File: config.mk
export PLATFORM = ihp-sg13g2
export DESIGN_NAME = mips_multicycle_controller
export DESIGN_NICKNAME = d
export VERILOG_FILES = /design/src/rtl/mips_multicycle_controller_pkg.sv /design/src/rtl/mips_instr_decode.sv /design/src/rtl/mips_multicycle_controller.sv
export SDC_FILE = /design/constraint.sdc
export NUM_CORES = 1
export LEC_CHECK = 0
export ABC_AREA = 1
export BUFFER_PORTS_ARGS = -buffer_cell sg13g2_buf_4
export CORE_MARGIN = 24
export CORE_UTILIZATION = 35
export CTS_CLUSTER_DIAMETER = 80
export DETAILED_ROUTE_END_ITERATION = 6
export PLACE_DENSITY_LB_ADDON = 0.12
export SYNTH_ARGS = -nofsm -noshare
export SYNTH_HDL_FRONTEND = slang
export SYNTH_SLANG_ARGS = --single-unit
export TNS_END_PERCENT = 10
File: constraint.sdc
create_clock -name clk -period 1.6 [get_ports clk]
set_clock_uncertainty 0.2 [all_clocks]
set_input_delay 0.32 -clock clk [delete_from_list [all_inputs] [get_ports clk]]
set_output_delay 0.32 -clock clk [all_outputs]
set_load 0.05 [all_outputs]
File: src/rtl/mips_multicycle_controller_pkg.sv
// Shared encodings for the multicycle MIPS controller and the datapath muxes it steers.
package mips_multicycle_controller_pkg;

    typedef enum logic [2:0] {
        FETCH  = 3'd0,
        DECODE = 3'd1,
        EXEC   = 3'd2,
        MEM    = 3'd3,
        WB     = 3'd4,
        TRAP   = 3'd5
    } stateT;

    typedef enum logic [3:0] {
        CLS_ALU     = 4'd0,
        CLS_ADDI    = 4'd1,
        CLS_LW      = 4'd2,
        CLS_SW      = 4'd3,
        CLS_BEQ     = 4'd4,
        CLS_J       = 4'd5,
        CLS_JAL     = 4'd6,
        CLS_JR      = 4'd7,
        CLS_ILLEGAL = 4'd8
    } instrClassT;

    localparam logic [5:0] OP_RTYPE = 6'b000000;
    localparam logic [5:0] OP_ADDI  = 6'b001000;
    localparam logic [5:0] OP_LW    = 6'b100011;
    localparam logic [5:0] OP_SW    = 6'b101011;
    localparam logic [5:0] OP_BEQ   = 6'b000100;
    localparam logic [5:0] OP_J     = 6'b000010;
    localparam logic [5:0] OP_JAL   = 6'b000011;

    localparam logic [5:0] FN_ADD = 6'b100000;
    localparam logic [5:0] FN_SUB = 6'b100010;
    localparam logic [5:0] FN_AND = 6'b100100;
    localparam logic [5:0] FN_OR  = 6'b100101;
    localparam logic [5:0] FN_JR  = 6'b001000;

    localparam logic [1:0] PC_SRC_PC4    = 2'd0;
    localparam logic [1:0] PC_SRC_BRANCH = 2'd1;
    localparam logic [1:0] PC_SRC_JUMP   = 2'd2;
    localparam logic [1:0] PC_SRC_RS     = 2'd3;

    localparam logic [1:0] REG_DST_RT  = 2'd0;
    localparam logic [1:0] REG_DST_RD  = 2'd1;
    localparam logic [1:0] REG_DST_R31 = 2'd2;

    localparam logic [1:0] REG_SRC_PC  = 2'd0;
    localparam logic [1:0] REG_SRC_MEM = 2'd1;
    localparam logic [1:0] REG_SRC_ALU = 2'd2;

    localparam logic [1:0] ALU_ADD = 2'b00;
    localparam logic [1:0] ALU_SUB = 2'b01;
    localparam logic [1:0] ALU_AND = 2'b10;
    localparam logic [1:0] ALU_OR  = 2'b11;

endpackage

File: src/rtl/mips_instr_decode.sv
// Combinational classifier: op/func to instruction class, R-type ALU op and illegal flag.
module mips_instr_decode
    import mips_multicycle_controller_pkg::*;
(
    input  logic [5:0] opCode,
    input  logic [5:0] func,
    output instrClassT instrClass,
    output logic [1:0] rAluOp,
    output logic       illegal
);

    always_comb begin
        instrClass = CLS_ILLEGAL;
        rAluOp     = ALU_ADD;
        case (opCode)
            OP_RTYPE: begin
                case (func)
                    FN_ADD: begin instrClass = CLS_ALU; rAluOp = ALU_ADD; end
                    FN_SUB: begin instrClass = CLS_ALU; rAluOp = ALU_SUB; end
                    FN_AND: begin instrClass = CLS_ALU; rAluOp = ALU_AND; end
                    FN_OR:  begin instrClass = CLS_ALU; rAluOp = ALU_OR;  end
                    FN_JR:  instrClass = CLS_JR;
                    default: instrClass = CLS_ILLEGAL;
                endcase
            end
            OP_ADDI: instrClass = CLS_ADDI;
            OP_LW:   instrClass = CLS_LW;
            OP_SW:   instrClass = CLS_SW;
            OP_BEQ:  instrClass = CLS_BEQ;
            OP_J:    instrClass = CLS_J;
            OP_JAL:  instrClass = CLS_JAL;
            default: instrClass = CLS_ILLEGAL;
        endcase
        illegal = (instrClass == CLS_ILLEGAL);
    end

endmodule

File: src/rtl/mips_multicycle_controller.sv
// Multicycle MIPS control FSM: FETCH/DECODE/EXEC/MEM/WB with memReady stalls and sticky trap.
module mips_multicycle_controller
    import mips_multicycle_controller_pkg::*;
#(
    parameter int CNT_W = 16
) (
    input  logic             clk,
    input  logic             rst_n,
    input  logic [5:0]       opCode,
    input  logic [5:0]       func,
    input  logic             zero,
    input  logic             memReady,
    output logic             irWrite,
    output logic             pcWrite,
    output logic [1:0]       pcSrc,
    output logic [1:0]       regDst,
    output logic [1:0]       regSrc,
    output logic             ALUSrc,
    output logic [1:0]       ALUOp,
    output logic             regWrite,
    output logic             memRead,
    output logic             memWrite,
    output logic             trap,
    output logic [CNT_W-1:0] retired
);

    stateT      state;
    logic [5:0] opReg;
    logic [5:0] funcReg;
    logic [5:0] decOp;
    logic [5:0] decFunc;
    instrClassT cls;
    logic [1:0] rAluOp;
    logic       illegal;

    // Decode live inputs while in DECODE, the latched instruction afterwards.
    assign decOp   = (state == DECODE) ? opCode : opReg;
    assign decFunc = (state == DECODE) ? func   : funcReg;

    mips_instr_decode uDecode (
        .opCode     (decOp),
        .func       (decFunc),
        .instrClass (cls),
        .rAluOp     (rAluOp),
        .illegal    (illegal)
    );

    always_ff @(posedge clk or negedge rst_n) begin
        if (!rst_n) begin
            state   <= FETCH;
            opReg   <= '0;
            funcReg <= '0;
            retired <= '0;
        end else begin
            if (pcWrite) retired <= retired + 1'b1;
            case (state)
                FETCH:  state <= DECODE;
                DECODE: begin
                    opReg   <= opCode;
                    funcReg <= func;
                    state   <= illegal ? TRAP : EXEC;
                end
                EXEC: begin
                    case (cls)
                        CLS_ALU, CLS_ADDI: state <= WB;
                        CLS_LW, CLS_SW:    state <= MEM;
                        default:           state <= FETCH;
                    endcase
                end
                MEM: begin
                    if (memReady) state <= (cls == CLS_LW) ? WB : FETCH;
                end
                WB:      state <= FETCH;
                TRAP:    state <= TRAP;
                default: state <= FETCH;
            endcase
        end
    end

    assign trap = (state == TRAP);

    always_comb begin
        irWrite  = 1'b0;
        pcWrite  = 1'b0;
        pcSrc    = PC_SRC_PC4;
        regDst   = REG_DST_RT;
        regSrc   = REG_SRC_PC;
        ALUSrc   = 1'b0;
        ALUOp    = ALU_ADD;
        regWrite = 1'b0;
        memRead  = 1'b0;
        memWrite = 1'b0;
        case (state)
            FETCH: irWrite = 1'b1;
            EXEC: begin
                case (cls)
                    CLS_ALU: ALUOp = rAluOp;
                    CLS_ADDI, CLS_LW, CLS_SW: ALUSrc = 1'b1;
                    CLS_BEQ: begin
                        ALUOp   = ALU_SUB;
                        pcWrite = 1'b1;
                        pcSrc   = zero ? PC_SRC_BRANCH : PC_SRC_PC4;
                    end
                    CLS_J: begin
                        pcWrite = 1'b1;
                        pcSrc   = PC_SRC_JUMP;
                    end
                    CLS_JAL: begin
                        pcWrite  = 1'b1;
                        pcSrc    = PC_SRC_JUMP;
                        regWrite = 1'b1;
                        regDst   = REG_DST_R31;
                        regSrc   = REG_SRC_PC;
                    end
                    CLS_JR: begin
                        pcWrite = 1'b1;
                        pcSrc   = PC_SRC_RS;
                    end
                    default: ;
                endcase
            end
            MEM: begin
                ALUSrc   = 1'b1;
                memRead  = (cls == CLS_LW);
                memWrite = (cls == CLS_SW);
                pcWrite  = memReady && (cls == CLS_SW);
            end
            WB: begin
                // ALU controls stay as in EXEC/MEM so the written result stays stable.
                regWrite = 1'b1;
                pcWrite  = 1'b1;
                case (cls)
                    CLS_ALU: begin
                        regDst = REG_DST_RD;
                        regSrc = REG_SRC_ALU;
                        ALUOp  = rAluOp;
                    end
                    CLS_ADDI: begin
                        regSrc = REG_SRC_ALU;
                        ALUSrc = 1'b1;
                    end
                    CLS_LW: begin
                        regSrc = REG_SRC_MEM;
                        ALUSrc = 1'b1;
                    end
                    default: ;
                endcase
            end
            default: ;
        endcase
        if (!rst_n) begin
            irWrite  = 1'b0;
            pcWrite  = 1'b0;
            regWrite = 1'b0;
            memRead  = 1'b0;
            memWrite = 1'b0;
        end
    end

endmodule
==> Implementation_results.wiki, run 1 <==
{| class="wikitable"
! Metric !! Value
|-
| Leading cell types in the layout, fill and taps excluded || sg13g2_buf_1, sg13g2_buf_4, sg13g2_nand2_1, sg13g2_nand2_2, sg13g2_dfrbpq_1
|-
| Synthesized cell area || 3710 sq um
|-
| Residual overflow from global routing || 0
|-
| Die span in x || 151 um
|-
| Placer's final routability congestion estimate || 0.494
|-
| Minimum clock period || 2.17 ns
|-
| Power density over the cells || 914 nW/um^2
|-
| Max frequency || 0.462 GHz
|-
| Area delta synth->final || 59.9%
|-
| Maximum number of pins on one net before global-route repair || 9
|-
| Number of distinct standard cells referenced by the synthesized netlist || 24
|-
| Sequential share of the synthesized area || 40.9%
|-
| Kind of path behind the tightest hold check || primary input to async pin
|-
| Inst Count DP || 401
|-
| Placement-stage worst setup slack || -0.342 ns
|-
| Clock transition at the registers of the reported paths || 0.04 ns
|-
| Crit share post-route || 135%
|-
| Number of global-route vias before repair || 2447
|-
| Total detailed-routing wirelength || 9320 um
|-
| Cell type with the highest occurrence count on the critical path || sg13g2_nand2_2
|-
| Number of storage elements in the synthesis netlist || 31
|-
| Most frequent standard cell in the layout excluding fill and tap cells || sg13g2_buf_1
|-
| Total number of vias || 2343
|-
| Outcome || complete, but fails checks
|-
| Proportion of layout cells with a drive suffix above 1 || 37.7%
|-
| Final count of pins violating max slew || 0
|-
| CTS H-tree depth || 3
|-
| Number of antenna-violating nets in the routed design || 0
|-
| Final Hold Vio Count || 0
|-
| First drt pass iteration count || 4
|-
| Core region area || 10100 sq um
|-
| Critical Path Fanout Max || 3
|-
| Cell class contributing the biggest share of worst-path delay || simple AND/OR/NAND/NOR gates
|-
| Data arrival time of the critical path || 1.65 ns
|-
| Final core utilization || 58.8%
|-
| Cell chosen for the clock root || sg13g2_buf_4
|-
| Final setup slack of the worst path || -0.567 ns
|-
| Clk Latency, worst-skew pair || 0.22 ns
|-
| Final hold slack || 0.0900 ns
|-
| Antenna diodes || 0
|-
| WP data required || 1.08 ns
|-
| Type of the worst setup path || flip-flop to output pin
|-
| Total negative setup slack || -13.85 ns
|-
| Drt wl/cell || 20.0 um
|-
| Max-slew headroom || 90.6%
|-
| Max Root-Sink Buffers || 2
|-
| Violated checks || negative setup slack
|-
| Overall Global Routing Usage || 5.81%
|-
| Number of buffers inserted by port buffering || 46
|-
| Number of buffers inserted for hold repair after clock tree synthesis || 0
|-
| Count of pins on the block boundary || 47
|-
| Drt initial violations || 118
|-
| Master of the slowest instance on the critical path || sg13g2_dfrbpq_2
|-
| Number of max-fanout violations in the final report || 0
|-
| Total Power || 5.43 mW
|-
| Standard-cell row count || 26
|-
| First-pass GRT wire length || 14700 um
|-
| Endpoint kind of the worst setup timing path || output pin
|-
| Number of synthesis warnings || 1
|-
| Non-filler instance count after layout || 467
|-
| Cells after Synth || 279
|-
| Stage delay of the slowest cell on the critical path || 0.21 ns
|-
| CP Cell Sequence || inv_4, nor3_2, buf_2, buf_1, nand2b_1, nand2_2, nand2_2, nor2_2, nand2_2, nand2_2, nor2_2, nor2_2, buf_1, nand2_2, a21oi_2, buf_8
|-
| Number of endpoints failing setup at the final stage || 33
|-
| Lkg Pwr || 299 nW
|-
| Well-Tap Cells || 0
|-
| Number of buffers inserted during clock tree synthesis || 9
|-
| Initial Util || 36.8%
|-
| Clock tree from TritonCTS || done
|-
| Post-placement cell area || 4980 sq um
|-
| Max-capacitance violation count || 0
|-
| Remaining DRCs || 0
|-
| Summed area of non-filler cells in the final layout || 5940 sq um
|-
| Number of vias per cell || 5.02
|-
| Number of nets in the finished design || 478
|-
| Syn nets || 295
|-
| Die extent in y || 151 um
|-
| Antenna violations before repair || 0
|-
| Buffers plus inverters on the worst setup path || 5
|-
| Average footprint of a synthesized cell || 13.3 sq um
|-
| Slew at the pin closest to its max-slew limit || 0.235 ns
|-
| Total clock sinks || 31
|-
| Total half-perimeter wirelength after legalization and detailed placement || 6690 um
|-
| Type of origin of the critical path || flip-flop
|-
| Total Die Area || 22800 sq um
|-
| RSZ-0062 raised after global routing || yes
|-
| Maximum vdd drop || 6.09 mV
|}
==> timing repair <==
| action | in CTS | in global routing |
|---|---|---|
| gates cloned | 0 | 0 |
| pin swaps | 25 | 12 |
| setup buffers | 44 | 12 |
| gates resized for setup | 56 | 23 |
| endpoints found under the setup margin | 33 | 35 |
| hold endpoints to repair | 0 | 0 |
==> Yosys cell counts <==
library cell     count  share of area (%)
sg13g2_nor3_1       10                2.4
sg13g2_nand2_1      77                 15
sg13g2_xnor2_1      12                4.7
sg13g2_inv_2         2               0.39
sg13g2_nor2_2        6                1.8
sg13g2_nand2_2      14                4.1
sg13g2_dfrbpq_1     31                 41
sg13g2_nor2b_1       3               0.73
sg13g2_nor4_1        1               0.29
sg13g2_xor2_1        1               0.39
sg13g2_nor2b_2       1               0.34
sg13g2_buf_8         4                2.5
sg13g2_a21oi_2       4                1.6
sg13g2_inv_4         2               0.59
sg13g2_nor3_2        3                1.3
sg13g2_a22oi_1       1               0.29
sg13g2_and3_1        1               0.34
sg13g2_nor2_1       31                6.1
sg13g2_nand2b_1     11                2.7
sg13g2_buf_4         2               0.78
sg13g2_o21ai_1      16                3.9
sg13g2_nand3_1      14                3.4
sg13g2_inv_1        25                3.7
sg13g2_a21oi_1       7                1.7
==> state kept, by name (all words and copies together) (netlist names) <==
register,count
retired,16
funcReg,6
opReg,6
state,3
==> path summary, 6_finish.rpt <==
kind,from,endpoint,slack [ns],cells past startpoint
max,state[0],regSrc[1],-0.57,16
min in group clk,opCode[1],opReg[1],0.11,3
min reg2reg,funcReg[5],funcReg[5],0.12,2
min,rst_n,opReg[2],0.09,1
max in group asynchronous,rst_n,opReg[0],0.56,3
max reg2reg,state[2],opReg[4],-0.44,22
==> worst reg2reg max path, stage by stage (launching register included) <==
cell,delay (ns)
sg13g2_dfrbpq_2,0.21
sg13g2_inv_4,0.03
sg13g2_nand3_1,0.11
sg13g2_buf_4,0.13
sg13g2_nand2_2,0.04
sg13g2_nand2_2,0.07
sg13g2_buf_1,0.08
sg13g2_buf_1,0.07
sg13g2_buf_1,0.07
sg13g2_buf_1,0.07
sg13g2_buf_1,0.07
sg13g2_buf_1,0.06
sg13g2_buf_1,0.06
sg13g2_buf_1,0.06
sg13g2_buf_1,0.06
sg13g2_buf_1,0.06
sg13g2_buf_2,0.08
sg13g2_buf_8,0.08
sg13g2_buf_8,0.07
sg13g2_buf_8,0.07
sg13g2_buf_8,0.07
sg13g2_buf_8,0.07
sg13g2_buf_1,0.07
==> power by group <==
part / internal [mW] / total (mW) / switching [mW]
Clock: 0.250 / 0.457 / 0.207
Combinational: 1.56 / 3.32 / 1.76
Sequential: 1.51 / 1.65 / 0.141
Total: 3.32 / 5.43 / 2.11
==> metal layers <==
layer	share of wire [%]	up-vias	track usage (%)	wire [um]
Metal5	0	-	0	0
Metal4	4.5	0	0.0615	423
Metal3	41	68	8.64	3820
Metal2	54	1002	15.3	5070
Metal1	-	1273	-	-
==> final cells by class <==
class | count | area (sq um)
clock buffer | 15 | 174
clock inverter | 1 | 5.44
fill | 596 | 4160
inverter | 29 | 178
multi-input combinational | 213 | 2130
sequential | 31 | 1520
timing repair buffer | 178 | 1930
==> logic make-up after synthesis <==
family,after synthesis,share of synthesized area [%]
flip-flops,31,40.9
buffers and inverters,35,7.97
AND/OR/NAND/NOR,172,38.6
XOR/XNOR,13,5.08
AO/OA/AOI/OAI,28,7.48
No activity file was read; power rests on OpenSTA's default activity.
==> run 2: changes to the inputs <==
--- a/config.mk
+++ b/config.mk
@@ -14,5 +14,6 @@
 export PLACE_DENSITY_LB_ADDON = 0.12
 export SYNTH_ARGS = -nofsm -noshare
 export SYNTH_HDL_FRONTEND = slang
+export SYNTH_HIERARCHICAL = 1
 export SYNTH_SLANG_ARGS = --single-unit
 export TNS_END_PERCENT = 10
==> run 2 against run 1 <==
  * The run still ends with negative setup slack unresolved
  * Critical path depth grew 2
  * Critical path type unchanged
  * First-iteration DRC count decreased by 47%
  * Global-route usage shrank 0.77 points
  * Cell count down 26%
  * Via count fell by 28%
  * Largest cell class unchanged
  * Highest routed layer is now Metal3
  * Flip-flop and latch count stayed put
==> Implementation_results.wiki, run 2 <==
{| class="wikitable"
! Metric !! Value
|-
| Total half-perimeter wirelength after legalization and detailed placement || 5620 um
|-
| First drt pass iteration count || 4
|-
| Minimum setup slack among reg-to-reg paths || -0.76 ns
|-
| Slew at the pin closest to its max-slew limit || 0.231 ns
|-
| Area delta synth->final || 54.4%
|-
| Top flop regs || retired (16), funcReg (6), opReg (6)
|-
| Number of synthesis warnings || 4
|-
| Maximum vdd drop || 9.81 mV
|-
| Total detailed-routing wirelength || 6990 um
|-
| Max-capacitance violation count || 0
|-
| Ranking of synthesized cells by instance count || sg13g2_nand2_1, sg13g2_dfrbpq_1, sg13g2_inv_1, sg13g2_nor2_1, sg13g2_nand3_1
|-
| Total Power || 3.64 mW
|-
| Number of fill cells || 498
|-
| CTS H-tree depth || 3
|-
| Critical Path Fanout Max || 6
|-
| First-pass GRT wire length || 11400 um
|-
| Most frequent standard cell in the layout excluding fill and tap cells || sg13g2_buf_1
|-
| Most frequent cell after synthesis || sg13g2_nand2_1
|-
| Crit share post-route || 150%
|-
| Number of antenna-violating nets in the routed design || 0
|-
| Placer's final routability congestion estimate || 0.480
|-
| Post-placement cell area || 4400 sq um
|-
| Number of buffers inserted during clock tree synthesis || 9
|-
| Non-filler instance count after layout || 347
|-
| Number of endpoints failing setup at the final stage || 32
|-
| Sequential share of the synthesized area || 47.7%
|-
| Standard-cell row count || 24
|-
| Proportion of netlist area held by the largest area contributor || 47.7%
|-
| Overall Global Routing Usage || 5.04%
|-
| Type of the worst setup path || flip-flop to output pin
|-
| Max frequency || 0.416 GHz
|-
| Number of global-route vias before repair || 1870
|-
| Max Root-Sink Buffers || 2
|-
| Minimum clock period || 2.40 ns
|-
| Maximum number of pins on one net before global-route repair || 9
|-
| Syn nets || 226
|-
| Number of buffers inserted by port buffering || 46
|-
| Number of distinct standard cells referenced by the synthesized netlist || 26
|-
| Final Hold Vio Count || 0
|-
| Leading cell types in the layout, fill and taps excluded || sg13g2_buf_1, sg13g2_buf_4, sg13g2_dfrbpq_1, sg13g2_nand2_1, sg13g2_inv_1
|-
| Number of max-fanout violations in the final report || 0
|-
| Clk Latency, worst-skew pair || 0.21 ns
|-
| Proportion of layout cells with a drive suffix above 1 || 38.0%
|-
| Total number of vias || 1697
|-
| Summed area of non-filler cells in the final layout || 4910 sq um
|-
| Inst Count DP || 316
|-
| Antenna diodes || 0
|-
| RSZ-0062 raised after global routing || yes
|-
| Max-slew headroom || 90.8%
|-
| Data arrival time of the critical path || 1.88 ns
|-
| Drt initial violations || 62
|-
| Outcome || complete, but fails checks
|-
| Violated checks || negative setup slack
|-
| Core region area || 8620 sq um
|-
| Kind of path behind the tightest hold check || flip-flop to flip-flop
|-
| Drt wl/cell || 20.1 um
|-
| Residual overflow from global routing || 0
|-
| Clock transition at the registers of the reported paths || 0.04 ns
|-
| Antenna violations before repair || 0
|-
| Count of pins on the block boundary || 47
|-
| Top register by number of flip-flops || retired
|-
| Final setup slack of the worst path || -0.804 ns
|-
| Remaining DRCs || 0
|-
| Cells after Synth || 210
|-
| Main flop type after synthesis || sg13g2_dfrbpq_1
|-
| Total negative setup slack || -21.65 ns
|-
| Top cells by area in the synthesized netlist || sg13g2_dfrbpq_1, sg13g2_nand2_1, sg13g2_mux2_1
|-
| Lkg Pwr || 266 nW
|-
| Initial Util || 36.9%
|-
| Number of nets in the finished design || 358
|-
| Max FFs per register || 16
|-
| WP data required || 1.08 ns
|-
| Number of buffers inserted for hold repair after clock tree synthesis || 0
|-
| Total clock sinks || 31
|-
| Cell chosen for the clock root || sg13g2_buf_4
|-
| Number of storage elements in the synthesis netlist || 31
|-
| Synthesized cell area || 3180 sq um
|-
| Die extent in y || 143 um
|-
| Well-Tap Cells || 0
|-
| Clock tree from TritonCTS || done
|-
| Endpoint kind of the worst setup timing path || output pin
|-
| Average footprint of a synthesized cell || 15.1 sq um
|-
| Cell taking the most area after synthesis || sg13g2_dfrbpq_1
|-
| Type of origin of the critical path || flip-flop
|-
| Number of vias per cell || 4.89
|-
| Final count of pins violating max slew || 0
|-
| Die span in x || 143 um
|-
| Total Die Area || 20500 sq um
|-
| Power density over the cells || 741 nW/um^2
|}
[run 2: changes by cell type in the layout (fill, tap and decap cells not counted), sizes merged, moves of 3 or more]
cell	delta
buf	-54
mux2	+12
nand2	-55
nand2b	-7
nand3b	+3
nor2	-8
o21ai	-14
xnor2	-3
[run 2: logic make-up (layout without fill, tap and decap cells)]
logic type,Yosys count,count (layout),share of synthesized area [%]
compound gates,12,12,3.71
xor+xnor,12,12,5.48
buf+inv,31,168,5.76
flops,31,31,47.7
mux,12,12,6.85
simple gates,112,112,30.5
[run 2: final timing paths]
path	from	endpoint	cells past startpoint
setup reg to reg	state[0]	retired[9]	22
setup / recovery	state[0]	pcWrite	18
hold / removal	retired[5]	retired[5]	1
hold reg to reg	retired[5]	retired[5]	1
max in group asynchronous	rst_n	funcReg[2]	4
min in group asynchronous	rst_n	retired[1]	2
[run 2: cell type report]
cell class	instances	area, sq um	share of cell area [%]
clock buffer	15	174	3.55
clock inverter	1	5.44	0.111
inverter	28	171	3.47
multi-input combinational	148	1640	33.3
sequential	31	1520	31.0
timing repair buffer	124	1400	28.6
[run 2: worst max-delay path: stages (launching register included)]
cell and delay [ns]:
sg13g2_dfrbpq_2 0.19, sg13g2_inv_2 0.03, sg13g2_nor2_2 0.07, sg13g2_nand2_2 0.09, sg13g2_buf_8 0.10, sg13g2_buf_1 0.07
sg13g2_mux2_1 0.14, sg13g2_nor2_2 0.09, sg13g2_nor2b_2 0.15, sg13g2_nor2_2 0.05, sg13g2_nand2_2 0.04, sg13g2_nand2_2 0.05
sg13g2_inv_2 0.04, sg13g2_nand2b_2 0.06, sg13g2_buf_1 0.08, sg13g2_nor4_2 0.17, sg13g2_nand2_2 0.08, sg13g2_nand2_2 0.08
sg13g2_buf_8 0.10
[run 2: per-stage QoR]
step,utilization [%],hold slack (ns),setup WS [ns]
finish,56.9,0.0984,-0.804
global route,56.9,0.116,-0.956
CTS,55.7,0.0993,-0.812
detailed placement,51.0,0.0888,-0.656
global placement,51.0,0.0899,-0.629
floorplan,-,0.113,-1.01
[run 2: power by group]
part,switching (mW),internal [mW]
registers,0.0707,1.39
logic,0.918,0.823
clock network,0.189,0.249
[run 2: what timing repair did]
item                                    4_1_cts  5_1_grt
resized for setup                            30       14
endpoints found under the setup margin       32       32
cloned                                        0        0
setup buffers                                 7        8
pin swaps                                     5       12
[run 2: metal layers]
layer / routed length [um] / vias up / GRT usage [%]
Metal1: - / 970 / -
Metal2: 3930 / 727 / 12.5
Metal3: 3060 / 0 / 8.14
Metal4: 0 / 0 / 0
Metal5: 0 / - / 0
